## config.mk

```make
export PLATFORM = ihp-sg13g2
export DESIGN_NAME = rx_preamble_sync
export DESIGN_NICKNAME = d
export VERILOG_FILES = /design/src/rtl/rx_preamble_sync.sv
export SDC_FILE = /design/constraint.sdc
export NUM_CORES = 1
export LEC_CHECK = 0
export ABC_AREA = 1
export ABC_CLOCK_PERIOD_IN_PS = 4100
export BUFFER_PORTS_ARGS = -buffer_cell sg13g2_buf_4
export CAP_MARGIN = 15
export CELL_PAD_IN_SITES_DETAIL_PLACEMENT = 0
export CELL_PAD_IN_SITES_GLOBAL_PLACEMENT = 1
export CORE_ASPECT_RATIO = 0.7
export CORE_MARGIN = 24
export CORE_UTILIZATION = 45
export DETAILED_ROUTE_END_ITERATION = 8
export PLACE_DENSITY = 0.85
export SLEW_MARGIN = 40
export SYNTH_ARGS = -nofsm -noshare
export SYNTH_HDL_FRONTEND = slang
export SYNTH_SLANG_ARGS = --single-unit
```

## constraint.sdc

```tcl
create_clock -name i_clk -period 4.1 [get_ports i_clk]
set_clock_uncertainty 0.05 [all_clocks]
set_input_delay 0.205 -clock i_clk [delete_from_list [all_inputs] [get_ports i_clk]]
set_output_delay 0.205 -clock i_clk [all_outputs]
set_load 0.02 [all_outputs]
```

## src/rtl/rx_preamble_sync.sv

```systemverilog
// OOK receive front end: threshold calibration, bit timing recovery, preamble hunt, payload.
// Optional: define RX_PAYLOAD_RESYNC_EN to let line edges re-align the bit phase during PAYLOAD.
module rx_preamble_sync #(
    parameter int unsigned        WIDTH      = 10,
    parameter int unsigned        SPB        = 4,
    parameter int unsigned        PRE_LEN    = 8,
    parameter logic [PRE_LEN-1:0] PREAMBLE   = 8'hD5,
    parameter int unsigned        FRAME_BITS = 16,
    parameter int unsigned        CAL_LEN    = 32,
    parameter int unsigned        MIN_SWING  = 64,
    parameter int unsigned        TIMEOUT    = 1024
) (
    input  logic             i_clk,
    input  logic             reset,
    input  logic             i_start,
    input  logic [WIDTH-1:0] i_sample,
    output logic             o_busy,
    output logic             o_sync,
    output logic             o_bit,
    output logic             o_bit_valid,
    output logic             o_done,
    output logic             o_timeout,
    output logic [WIDTH-1:0] o_threshold
);

    localparam int unsigned PH_W  = $clog2(SPB + 1);
    localparam int unsigned CAL_W = $clog2(CAL_LEN + 1);
    localparam int unsigned BC_W  = $clog2(FRAME_BITS + 1);
    localparam int unsigned TO_W  = $clog2(TIMEOUT + 1);

    localparam logic [PH_W-1:0]  PH_LAST  = PH_W'(SPB - 1);
    localparam logic [PH_W-1:0]  PH_MID   = PH_W'(SPB / 2);
    localparam logic [PH_W-1:0]  PH_ONE   = PH_W'(1);
    localparam logic [CAL_W-1:0] CAL_LAST = CAL_W'(CAL_LEN - 1);
    localparam logic [BC_W-1:0]  BIT_LAST = BC_W'(FRAME_BITS - 1);
    localparam logic [TO_W-1:0]  TO_LAST  = TO_W'(TIMEOUT - 1);

    typedef enum logic [2:0] {
        StIdle,
        StCal,
        StHunt,
        StPayload,
        StDone
    } state_t;

    state_t             r_state;
    logic [WIDTH-1:0]   r_min;
    logic [WIDTH-1:0]   r_max;
    logic [CAL_W-1:0]   r_cal_cnt;
    logic [WIDTH-1:0]   r_threshold;
    logic               r_s_prev;
    logic [PH_W-1:0]    r_ph;
    logic [PRE_LEN-1:0] r_shift;
    logic [BC_W-1:0]    r_bit_cnt;
    logic [TO_W-1:0]    r_smp_cnt;
    logic               r_busy;
    logic               r_sync;
    logic               r_bit;
    logic               r_bit_valid;
    logic               r_done;
    logic               r_timeout;

    state_t             w_state_nxt;
    logic [WIDTH-1:0]   w_min_nxt;
    logic [WIDTH-1:0]   w_max_nxt;
    logic [CAL_W-1:0]   w_cal_cnt_nxt;
    logic [WIDTH-1:0]   w_threshold_nxt;
    logic [PH_W-1:0]    w_ph_nxt;
    logic [PRE_LEN-1:0] w_shift_nxt;
    logic [BC_W-1:0]    w_bit_cnt_nxt;
    logic [TO_W-1:0]    w_smp_cnt_nxt;
    logic               w_busy_nxt;
    logic               w_sync_nxt;
    logic               w_bit_nxt;
    logic               w_bit_valid_nxt;
    logic               w_done_nxt;
    logic               w_timeout_nxt;

    logic               w_s;
    logic               w_edge;
    logic [PH_W-1:0]    w_ph_inc;
    logic [PH_W-1:0]    w_ph_track;
    logic               w_decide_track;
    logic [PH_W-1:0]    w_ph_pay;
    logic               w_decide_pay;
    logic [WIDTH-1:0]   w_min_upd;
    logic [WIDTH-1:0]   w_max_upd;
    logic [WIDTH-1:0]   w_swing;
    logic               w_swing_ok;
    logic [WIDTH:0]     w_thr_sum;
    logic               w_unused_lsb;

    assign w_s = (i_sample >= r_threshold);

    // The edge sample itself is phase 0, so the following sample is phase 1.
    assign w_edge         = (w_s != r_s_prev);
    assign w_ph_inc       = (r_ph == PH_LAST) ? '0 : r_ph + 1'b1;
    assign w_ph_track     = w_edge ? PH_ONE : w_ph_inc;
    assign w_decide_track = !w_edge && (r_ph == PH_MID);

`ifdef RX_PAYLOAD_RESYNC_EN
    assign w_ph_pay     = w_ph_track;
    assign w_decide_pay = w_decide_track;
`else
    assign w_ph_pay     = w_ph_inc;
    assign w_decide_pay = (r_ph == PH_MID);
`endif

    assign w_min_upd  = (i_sample < r_min) ? i_sample : r_min;
    assign w_max_upd  = (i_sample > r_max) ? i_sample : r_max;
    assign w_swing    = w_max_upd - w_min_upd;
    assign w_swing_ok = (w_swing >= WIDTH'(MIN_SWING));
    // Midpoint needs the carry bit; the shifted-out LSB is dropped.
    assign w_thr_sum    = {1'b0, w_max_upd} + {1'b0, w_min_upd};
    assign w_unused_lsb = w_thr_sum[0];

    assign w_busy_nxt = (w_state_nxt == StCal) || (w_state_nxt == StHunt) ||
                        (w_state_nxt == StPayload);

    always_comb begin
        w_state_nxt     = r_state;
        w_min_nxt       = r_min;
        w_max_nxt       = r_max;
        w_cal_cnt_nxt   = r_cal_cnt;
        w_threshold_nxt = r_threshold;
        w_ph_nxt        = r_ph;
        w_shift_nxt     = r_shift;
        w_bit_cnt_nxt   = r_bit_cnt;
        w_smp_cnt_nxt   = r_smp_cnt;
        w_sync_nxt      = 1'b0;
        w_bit_nxt       = r_bit;
        w_bit_valid_nxt = 1'b0;
        w_done_nxt      = r_done;
        w_timeout_nxt   = 1'b0;

        unique case (r_state)
            StIdle: begin
                if (i_start) begin
                    w_state_nxt   = StCal;
                    w_min_nxt     = '1;
                    w_max_nxt     = '0;
                    w_cal_cnt_nxt = '0;
                end
            end
            StCal: begin
                w_min_nxt     = w_min_upd;
                w_max_nxt     = w_max_upd;
                w_cal_cnt_nxt = r_cal_cnt + 1'b1;
                if (r_cal_cnt == CAL_LAST) begin
                    w_min_nxt     = '1;
                    w_max_nxt     = '0;
                    w_cal_cnt_nxt = '0;
                    if (w_swing_ok) begin
                        w_threshold_nxt = w_thr_sum[WIDTH:1];
                        w_state_nxt     = StHunt;
                        w_ph_nxt        = '0;
                        w_shift_nxt     = '0;
                        w_smp_cnt_nxt   = '0;
                    end
                end
            end
            StHunt: begin
                w_ph_nxt      = w_ph_track;
                w_smp_cnt_nxt = r_smp_cnt + 1'b1;
                if (w_decide_track) begin
                    w_shift_nxt = {r_shift[PRE_LEN-2:0], w_s};
                end
                // Match is checked first so it wins over a coincident timeout.
                if (r_shift == PREAMBLE) begin
                    w_sync_nxt    = 1'b1;
                    w_bit_cnt_nxt = '0;
                    w_state_nxt   = StPayload;
                end else if (r_smp_cnt == TO_LAST) begin
                    w_timeout_nxt = 1'b1;
                    w_state_nxt   = StIdle;
                end
            end
            StPayload: begin
                w_ph_nxt = w_ph_pay;
                if (w_decide_pay) begin
                    w_bit_nxt       = w_s;
                    w_bit_valid_nxt = 1'b1;
                    w_bit_cnt_nxt   = r_bit_cnt + 1'b1;
                    if (r_bit_cnt == BIT_LAST) begin
                        w_state_nxt = StDone;
                        w_done_nxt  = 1'b1;
                    end
                end
            end
            StDone: begin
                if (i_start) begin
                    w_state_nxt   = StCal;
                    w_done_nxt    = 1'b0;
                    w_min_nxt     = '1;
                    w_max_nxt     = '0;
                    w_cal_cnt_nxt = '0;
                end
            end
            default: begin
                w_state_nxt = StIdle;
            end
        endcase
    end

    always_ff @(posedge i_clk) begin
        if (reset) begin
            r_state     <= StIdle;
            r_min       <= '1;
            r_max       <= '0;
            r_cal_cnt   <= '0;
            r_threshold <= '0;
            r_s_prev    <= 1'b0;
            r_ph        <= '0;
            r_shift     <= '0;
            r_bit_cnt   <= '0;
            r_smp_cnt   <= '0;
            r_busy      <= 1'b0;
            r_sync      <= 1'b0;
            r_bit       <= 1'b0;
            r_bit_valid <= 1'b0;
            r_done      <= 1'b0;
            r_timeout   <= 1'b0;
        end else begin
            r_state     <= w_state_nxt;
            r_min       <= w_min_nxt;
            r_max       <= w_max_nxt;
            r_cal_cnt   <= w_cal_cnt_nxt;
            r_threshold <= w_threshold_nxt;
            r_s_prev    <= w_s;
            r_ph        <= w_ph_nxt;
            r_shift     <= w_shift_nxt;
            r_bit_cnt   <= w_bit_cnt_nxt;
            r_smp_cnt   <= w_smp_cnt_nxt;
            r_busy      <= w_busy_nxt;
            r_sync      <= w_sync_nxt;
            r_bit       <= w_bit_nxt;
            r_bit_valid <= w_bit_valid_nxt;
            r_done      <= w_done_nxt;
            r_timeout   <= w_timeout_nxt;
        end
    end

    assign o_busy      = r_busy;
    assign o_sync      = r_sync;
    assign o_bit       = r_bit;
    assign o_bit_valid = r_bit_valid;
    assign o_done      = r_done;
    assign o_timeout   = r_timeout;
    assign o_threshold = r_threshold;

endmodule
```

==> summary.md, run 1 <==
| Metric | Value |
|---|---|
| Outcome | finished, violations left |
| Failing checks | fanout limit |
| Setup violators final | 0 |
| Post-synth top flop | dfrbpq_1 |
| Worst slew pin tran | 0.359 ns |
| Port Buffers | 28 |
| # resized after CTS | 0 |
| Die height | 165 µm |
| Total gr overflow | 0 |
| Metal3 wire len | 9.00 mm |
| Clk sinks | 73 |
| Vias per inst | 5.51 |
| Setup repair bufs after CTS | 0 |
| Post-DRT Antenna Nets | 0 |
| Post-synth top area share | 40.7% |
| Period utilization | 71.3% |
| First-pass GRT wire length | 28.7 mm |
| Leakage | 583 nW |
| Placed cell areas | 9590 µm² |
| Routed length on Metal4 | 372 µm |
| Routed WL per cell | 21.9 µm |
| Die width | 215 µm |
| Overall routed net length | 17.8 mm |
| Tmin final | 2.92 ns |
| Area Overhead vs Synth | 18.3% |
| WP data arrival | 3.04 ns |
| Design Power | 2.07 mW |
| Critical path origin | r_min[1]$_SDFFE_PP1P_ |
| Top Layer Used | Metal4 |
| Synthesized area | 8790 µm² |
| Synth unique cells | 33 |
| H-Tree Depth | 4 |
| CTS Buf Count | 17 |
| Final instance area | 10400 µm² |
| CP Launch Type | flip-flop |
| CTS clk-pin slew, worst paths | 0.03 ns |
| Max-fanout violation count | 1 |
| Initial Util | 46.4% |
| Vias in the first global route | 4636 |
| Most frequent cell after synthesis | nand2_1 |
| Clock Latency Late Sink | 0.31 ns |
| Core Area | 18900 µm² |
| RR Startpoint | r_min[1]$_SDFFE_PP1P_ |
| Largest net degree at the start of global routing | 17 |
| Layout cell share with drive strength beyond 1 | 11.9% |
| Worst path required time | 4.22 ns |
| Clock buffer depth | 2 |
| I/O pins | 29 |
| Ant. Diodes | 0 |
| FF+latch count, synth | 73 |
| Yosys Warn Count | 1 |
| Fillers | 1107 |
| Worst path bufs/invs | 6 |
| Gr usage total | 7.15% |
| DR vias | 4487 |
| Drt pass-1 iters | 4 |
| CTS Root Cell | buf_8 |
| Hpwl dp | 14.2 mm |
| Cells after Synth | 685 |
| Critical path's slowest cell | buf_1 |
| Metal2 wire length | 8.44 mm |
| Worst Setup Path Type | flip-flop to flip-flop |
| Drt first-iter violations | 257 |
| Top post-synthesis cells by area | dfrbpq_1 (41%), nand2_1 (14%), a21oi_1 (5.7%) |
| Worst setup EP type | flip-flop |
| Power Density | 199 nW/µm² |
| Die area | 35500 µm² |
| DRC viols | 0 |
| Rows | 30 |
| Highest clock rate | 342 MHz |
| Nets | 823 |
| Slew headroom | 85.7% |
| Post-synth top cells | nand2_1 (168), inv_1 (85), dfrbpq_1 (73) |
| Syn avg cell area | 12.8 µm² |
| RSZ-0062 raised after global routing | false |
| Tap cells | 0 |
| CTS tree | done |
| Final hold violation count | 0 |
| Hold WC Path Type | primary input to flip-flop |
| Most common cell on crit path | nand2_1 |
| Max-slew violation count | 0 |
| Crit Path Max Fanout | 8 |
| Initial antenna violation count | 0 |
| Hold path start | i_sample[9] |
| CP max stage delay | 0.21 ns |
| Area leader, netlist | dfrbpq_1 |
| Sequential-to-total area share from yosys stat | 40.7% |
| Final Wtd Congestion | 0.471 |
| VDD IR-drop max | 0.0106 V |
| Max-cap violations | 0 |
| Top delay family on crit path | simple AND/OR/NAND/NOR gates |
| Setup TNS | 0 ns |
where the power goes:
| group | internal (mW) | switching, mW |
|---|---|---|
| combinational | 0.0788 | 0.159 |
| sequential | 0.977 | 0.0100 |
| clock | 0.589 | 0.257 |
| total | 1.64 | 0.426 |
layout by cell type (no fill, tap or decap), types with 3 or more instances in the layout:
master    count
dfrbpq_1     73
tiehi        73
nor2_2        8
nand2_2      23
buf_1        29
nand3_1      43
buf_16       16
inv_1        92
a22oi_1      13
a21oi_2       7
nand3b_1      3
nor3_1        9
nor2_1       65
xor2_1        7
xnor2_1       9
buf_4        28
nor2b_1      13
inv_2         6
nor3_2        5
a21oi_1      55
and2_1        5
o21ai_1      46
or2_1         3
nand2_1     168
logic make-up after synthesis:
kind of cell	share of synthesized area (%)
xor gates and xnor gates	2.64
buffers and inverters	9.85
AOI/OAI and AO/OA	13.6
other	0.0826
DFF	40.7
and+or+nand+nor	33.1
worst reg2reg max path: cells and delay by family (launching register included):
kind                   cells  stage delay, ns
AND/OR/NAND/NOR           18            1.24
buffers and inverters      6            0.90
AO/OA/AOI/OAI              4            0.32
flip-flops                 1            0.18
XOR/XNOR                   1            0.11
layout make-up:
class	instances	area [µm²]	share of cell area [%]
Inverter	93	528	5.08
Tie cell	73	530	5.10
Timing Repair Buffer	58	633	6.09
Multi-Input combinational cell	494	4340	41.8
Clock buffer	17	749	7.21
Clock inverter	7	38.1	0.366
Sequential cell	73	3580	34.4
through the flow:
stage / hold WS [ns] / cells / setup slack (ns) / utilization, %
2_1_floorplan: 0.205 / 757 / 1.73 / -
3_3_place_gp: 0.222 / 790 / 1.22 / 50.6
3_5_place_dp: 0.232 / 790 / 1.14 / 50.6
4_1_cts: 0.107 / 815 / 1.19 / 54.9
5_1_grt: 0.109 / 815 / 0.797 / 54.9
6_report: 0.124 / 815 / 1.18 / 54.9
layer usage:
layer	vias to the layer above	global-route usage (%)
Metal1	2417	-
Metal2	1993	15.9
Metal3	77	13.0
Metal4	0	0
Metal5	-	0
flip-flops by register name, indices dropped and copies added (netlist names), 3 cells and up:
name / cells
r_min: 10
r_cal_cnt: 6
r_smp_cnt: 11
r_ph: 3
r_bit_cnt: 5
r_shift: 8
r_state: 3
r_max: 10
o_threshold: 10
timing repair:
item,in CTS,in global routing
endpoints found under the hold margin,1,0
setup endpoints to repair,0,0
hold buffers,1,0
path summary, 6_finish.rpt:
kind | cells past startpoint | slack, ns | end
hold reg to reg | 2 | 0.24 | r_cal_cnt[4]$_SDFFE_PP0P_
setup / recovery | 29 | 1.18 | r_smp_cnt[8]$_SDFFE_PP0P_
hold / removal | 3 | 0.12 | r_min[9]$_SDFFE_PP1P_
setup reg to reg | 29 | 1.18 | r_smp_cnt[8]$_SDFFE_PP0P_
No activity file was read; power rests on OpenSTA's default activity.
==> run 2: changes to the inputs <==
Settings changed: ABC_AREA 1 to 0, ABC_CLOCK_PERIOD_IN_PS 4100 to 2600, CORE_UTILIZATION 45 to 44.
Clock period 4.1 ns to 2.6 ns, I/O delays scaled along.
==> summary.md, run 2 <==
| Metric | Value |
|---|---|
| Tmin final | 2.60 ns |
| Tap cells | 0 |
| Die area | 39500 µm² |
| CTS tree | done |
| Vias in the first global route | 5565 |
| CTS Buf Count | 17 |
| Hold Path Stages | 3 |
| Failing checks | fanout limit, setup timing |
| Worst setup EP type | flip-flop |
| Initial Util | 45.8% |
| Worst path bufs/invs | 6 |
| CTS clk-pin slew, worst paths | 0.03 ns |
| RSZ-0062 raised after global routing | true |
| Top post-synthesis cells by area | dfrbpq_1 (36%), a21oi_1 (7.4%), o21ai_1 (5.1%) |
| Sequential-to-total area share from yosys stat | 36.0% |
| Hold WC Path Type | primary input to flip-flop |
| Power Density | 260 nW/µm² |
| Total gr overflow | 0 |
| H-Tree Depth | 4 |
| Metal2 wire length | 10.8 mm |
| Top delay family on crit path | compound AO/OA/AOI/OAI gates |
| CP Launch Type | flip-flop |
| Hold slack | 0.0426 ns |
| CTS Root Cell | buf_8 |
| Yosys Warn Count | 1 |
| Max-slew violation count | 0 |
| Most frequent cells in the layout | buf_1 (114), a21oi_1 (73), tiehi (73) |
| Most frequent cell after synthesis | a21oi_1 |
| Max-cap violations | 0 |
| Post-synth top area share | 36.0% |
| DRC viols | 0 |
| Crit-path cells | inv_1 > a221oi_1 > buf_1 > a221oi_1 > a21oi_2 > buf_8 > and3_2 > buf_8 > a21o_1 > a221oi_1 > nand3_1 > a221oi_1 > o21ai_1 > a22oi_1 > or2_2 > buf_8 > buf_8 > nand3_1 > a21oi_1 |
| Worst R2R Path Depth | 19 |
| Port Buffers | 28 |
| Crit Path Max Fanout | 5 |
| I/O pins | 29 |
| Layout cell share with drive strength beyond 1 | 11.3% |
| Die height | 174 µm |
| Synthesized area | 9940 µm² |
| Cells after Synth | 744 |
| First-pass GRT wire length | 34.6 mm |
| Final Wtd Congestion | 0.481 |
| Largest net degree at the start of global routing | 17 |
| Clk sinks | 73 |
| Outcome | finished, violations left |
| Final instance area | 12500 µm² |
| Net Switching | 0.636 mW |
| Worst path required time | 2.71 ns |
| Ant. Diodes | 0 |
| Cell Int Power | 2.62 mW |
| Gr usage total | 7.34% |
| Initial antenna violation count | 0 |
| Leakage | 646 nW |
| Slew headroom | 76.2% |
| Post-synth top cells | a21oi_1 (81), dfrbpq_1 (73), nor2_1 (69) |
| Highest clock rate | 384 MHz |
| Sequential Power Share | 47.3% |
| Die width | 228 µm |
| Worst slew pin tran | 0.597 ns |
| Area Overhead vs Synth | 26.1% |
| RR Startpoint | r_max[2]$_SDFFE_PP0P_ |
| Max-fanout violation count | 1 |
| Final hold violation count | 0 |
| Hpwl dp | 16.4 mm |
| Clock share of power | 40.7% |
| CP max stage delay | 0.21 ns |
| Sw Share | 19.5% |
| Setup ws final | -0.00399 ns |
| Nets | 967 |
| Setup violators final | 1 |
| Hold EP | r_min[2]$_SDFFE_PP1P_ |
| Clock buffer depth | 2 |
| Placed cell areas | 11000 µm² |
| DR vias | 5691 |
| Design Power | 3.26 mW |
| Post-synth top flop | dfrbpq_1 |
| Drt pass-1 iters | 5 |
| WP data arrival | 2.72 ns |
| Period utilization | 100% |
| Hold path start | i_sample[2] |
| Post-DRT Antenna Nets | 0 |
| Drt first-iter violations | 394 |
| Comb pwr share | 12.0% |
| Critical path's slowest cell | a221oi_1 |
| Reg-to-reg critical path endpoint | r_smp_cnt[2]$_SDFFE_PP0P_ |
| Routed WL per cell | 22.8 µm |
| VDD IR-drop max | 0.0103 V |
| Largest register FFs | 11 |
| WP depth | 19 |
| Final core occ | 57.7% |
| Worst Setup Path Type | flip-flop to flip-flop |
| Metal3 wire len | 10.1 mm |
| Routed length on Metal4 | 841 µm |
| Clock Latency Late Sink | 0.30 ns |
| Vias per inst | 5.93 |
| Largest Register | r_smp_cnt |
| Rows | 32 |
| Syn avg cell area | 13.4 µm² |
| Synth unique cells | 36 |
| Area leader, netlist | dfrbpq_1 |
| Overall routed net length | 21.8 mm |
| Post-Place Worst Slack | -0.0744 ns |
| Core Area | 21700 µm² |
| Worst reg2reg setup slack | -0.004 ns |
| Most common cell after layout, fill and taps aside | buf_1 |
| FF+latch count, synth | 73 |
==> run 2: changes by cell type in the layout (fill, tap and decap cells not counted), moves of 18 or more <==
cell      before  now
nand2_1      168   58
buf_1         29  114
inv_1         92   47
nand2b_1       2   45
a221oi_1       1   21
a21oi_1       55   73
==> run 2: area by class of cell <==
cell class	count	area (µm²)
Multi-Input combinational cell	569	5570
Tie cell	73	530
Clock inverter	7	38.1
Fill cell	1213	9180
Sequential cell	73	3580
Timing Repair Buffer	177	1810
Inverter	43	243
Clock buffer	17	749
==> run 2: logic make-up after synthesis <==
group                  Yosys count  share of synthesized area (%)
XOR/XNOR                        18                           2.63
AND/OR/NAND/NOR                336                           29.3
AO/OA/AOI/OAI                  203                           20.9
other                            1                         0.0730
buffers and inverters          101                           9.00
flip-flops                      73                           36.0
multiplexers                    12                           2.19
==> run 2: power groups by stage <==
stage,clock network [mW],logic (mW),registers (mW)
after floorplan,0,0.256,1.55
after global routing,1.41,0.434,1.54
after CTS,1.35,0.364,1.54
final,1.33,0.391,1.54
after detailed placement,0,0.342,1.55
after global placement,0,0.338,1.55
==> run 2: worst max path at each step <==
stage | from | to | slack [ns]
floorplan | r_min[2]$_SDFFE_PP1P_ | o_threshold[8]$_SDFFE_PP0P_ | 0.17
global placement | i_sample[7] | r_smp_cnt[0]$_SDFFE_PP0P_ | -0.04
detailed placement | i_sample[4] | r_smp_cnt[0]$_SDFFE_PP0P_ | -0.07
CTS | r_min[9]$_SDFFE_PP1P_ | r_shift[2]$_SDFFE_PP0P_ | 0.001
global route | r_min[8]$_SDFFE_PP1P_ | r_smp_cnt[2]$_SDFFE_PP0P_ | -0.22
finish | r_max[2]$_SDFFE_PP0P_ | r_smp_cnt[2]$_SDFFE_PP0P_ | -0.004
==> run 2: per-layer routing <==
metal	part of all wire, %	track usage (%)	up-vias
Metal5	0.30	0	-
Metal1	-	-	2960
Metal3	46	12.5	170
Metal2	50	17.2	2557
Metal4	3.9	0.109	4
==> run 2: repair_timing <==
action	CTS	global route
setup buffers	28	23
hold buffers	3	2
gates resized for setup	3	53
endpoints found under the setup margin	22	34
endpoints found under the hold margin	6	2
pin swaps	11	48
==> run 2: worst register-to-register path, delay by kind of cell (launching register included) <==
family                 cells  stage delay (ns)
AOI/OAI and AO/OA          9             1.20
buffers and inverters      6             0.55
and+or+nand+nor            4             0.49
DFF                        1             0.20
==> run 2: per-stage QoR <==
step / cells / setup TNS (ns)
2_1_floorplan: 816 / 0
3_3_place_gp: 885 / -0.339
3_5_place_dp: 885 / -1.06
4_1_cts: 940 / 0
5_1_grt: 959 / -5.78
6_report: 959 / -0.00399
==> run 3: changes to the inputs <==
Settings changed: SETUP_SLACK_MARGIN set to 0.4, SLEW_MARGIN 40 to 20.
==> summary.md, run 3 (synthesis gave the netlist of run 2 again) <==
| Metric | Value |
|---|---|
| Outcome | finished, violations left |
| Failing checks | fanout limit, setup timing |
| Sequential Power Share | 46.6% |
| Final Wtd Congestion | 0.476 |
| Setup ws final | -0.0242 ns |
| Sw Share | 19.8% |
| Post-DRT Antenna Nets | 0 |
| Drt pass-1 iters | 5 |
| CTS Buf Count | 17 |
| CP max stage delay | 0.22 ns |
| Largest net degree at the start of global routing | 17 |
| Tap cells | 0 |
| Worst path bufs/invs | 2 |
| CTS Root Cell | buf_8 |
| Most common cell after layout, fill and taps aside | buf_1 |
| Overall routed net length | 22.0 mm |
| Die height | 174 µm |
| Hpwl dp | 16.5 mm |
| Leakage | 647 nW |
| Largest Register | r_smp_cnt |
| Final instance area | 12500 µm² |
| Hold WC Path Type | primary input to flip-flop |
| Fillers | 1201 |
| Total placed cells including tap cells | 880 |
| Total gr overflow | 0 |
| Die area | 39500 µm² |
| Vias in the first global route | 5622 |
| DRC viols | 0 |
| Comb pwr share | 12.0% |
| Post-Place Worst Slack | -0.0957 ns |
| Nets | 956 |
| Core Area | 21700 µm² |
| Initial Util | 45.8% |
| Initial antenna violation count | 0 |
| Die width | 228 µm |
| H-Tree Depth | 4 |
| Setup violators final | 2 |
| VDD IR-drop max | 0.00734 V |
| Placed cell areas | 11000 µm² |
| Top delay family on crit path | compound AO/OA/AOI/OAI gates |
| Ant. Diodes | 0 |
| CP Launch Type | flip-flop |
| Vias per inst | 6.06 |
| Worst Setup Path Type | flip-flop to flip-flop |
| Most frequent cells in the layout | buf_1 (111), tiehi (73), a21oi_1 (69) |
| Layout cell share with drive strength beyond 1 | 13.1% |
| Clk sinks | 73 |
| Setup TNS | -0.0358 ns |
| I/O pins | 29 |
| Slew headroom | 78.4% |
| Rows | 32 |
| Clock buffer depth | 2 |
| Largest register FFs | 11 |
| Net Switching | 0.657 mW |
| Crit Path Max Fanout | 5 |
| Drt first-iter violations | 370 |
| Power Density | 264 nW/µm² |
| Max-cap violations | 0 |
| Max-fanout violation count | 1 |
| Tmin final | 2.62 ns |
| Worst setup EP type | flip-flop |
| Final hold violation count | 0 |
| Finished Layout Cells | 955 |
| Design Power | 3.31 mW |
| Port Buffers | 28 |
| Area Overhead vs Synth | 26.0% |
| DR vias | 5784 |
| Clock Latency Late Sink | 0.29 ns |
| Critical path's slowest cell | a221oi_1 |
| CTS clk-pin slew, worst paths | 0.03 ns |
| Cell Int Power | 2.65 mW |
| RSZ-0062 raised after global routing | true |
| Worst slew pin tran | 0.543 ns |
| Clock share of power | 41.4% |
| Crit-path cells | nand2b_2 > and3_1 > a221oi_1 > buf_1 > buf_1 > a21o_1 > nor2_1 > a221oi_1 > nand3_1 > a221oi_1 > a21oi_2 > a21o_1 > a21oi_2 > mux2_1 > nor4_2 > nand2b_1 |
| First-pass GRT wire length | 35.0 mm |
| Max-slew violation count | 0 |
| WP data arrival | 2.74 ns |
| Routed WL per cell | 23.1 µm |
| Highest clock rate | 381 MHz |
| Worst path required time | 2.72 ns |
| Hold slack | 0.0324 ns |
| Most common cell on crit path | a221oi_1 |
| CTS tree | done |
| Final core occ | 57.6% |
| Gr usage total | 7.38% |
| Period utilization | 101% |
-- run 3: final cells by class --
| cell class | count | area (µm²) | area share, % |
|---|---|---|---|
| Tie cell | 73 | 530 | 4.23 |
| Clock buffer | 24 | 800 | 6.39 |
| Sequential cell | 73 | 3590 | 28.7 |
| Timing Repair Buffer | 166 | 1700 | 13.6 |
| Inverter | 43 | 240 | 1.91 |
| Clock inverter | 7 | 38.1 | 0.304 |
| Multi-Input combinational cell | 569 | 5620 | 44.9 |
-- run 3: worst min-delay path, cell delays in order --
cell and delay, ns:
buf_4 0.08, o21ai_1 0.07, nand2b_1 0.04
-- run 3: repair_timing --
action | CTS | global route
setup buffers | 20 | 21
hold endpoints to repair | 2 | 0
endpoints found under the setup margin | 34 | 34
hold buffers | 3 | 0
gates resized for setup | 22 | 37
cloned | 0 | 0
pin swaps | 20 | 43
-- run 3: final timing paths --
kind                             start                     endpoint  slack [ns]  depth (start not counted)
max reg2reg      r_max[7]$_SDFFE_PP0P_  o_threshold[8]$_SDFFE_PP0P_       -0.02                         16
min reg2reg  r_cal_cnt[5]$_SDFFE_PP0P_    r_cal_cnt[5]$_SDFFE_PP0P_        0.24                          2
max              r_max[7]$_SDFFE_PP0P_  o_threshold[8]$_SDFFE_PP0P_       -0.02                         16
min                        i_sample[4]        r_min[4]$_SDFFE_PP1P_        0.03                          3
-- run 3: layer usage --
layer,global-route usage [%],vias up,wire (µm)
Metal1,-,2946,-
Metal2,17.2,2607,10700
Metal3,12.7,219,10200
Metal4,0,12,1090
Metal5,0,-,68
-- run 3: power by group through the flow --
stage | Combinational [mW] | Clock, mW | Sequential (mW)
finish | 0.399 | 1.37 | 1.54
global route | 0.437 | 1.44 | 1.54
CTS | 0.373 | 1.39 | 1.54
detailed placement | 0.351 | 0 | 1.55
global placement | 0.344 | 0 | 1.55
floorplan | 0.260 | 0 | 1.55
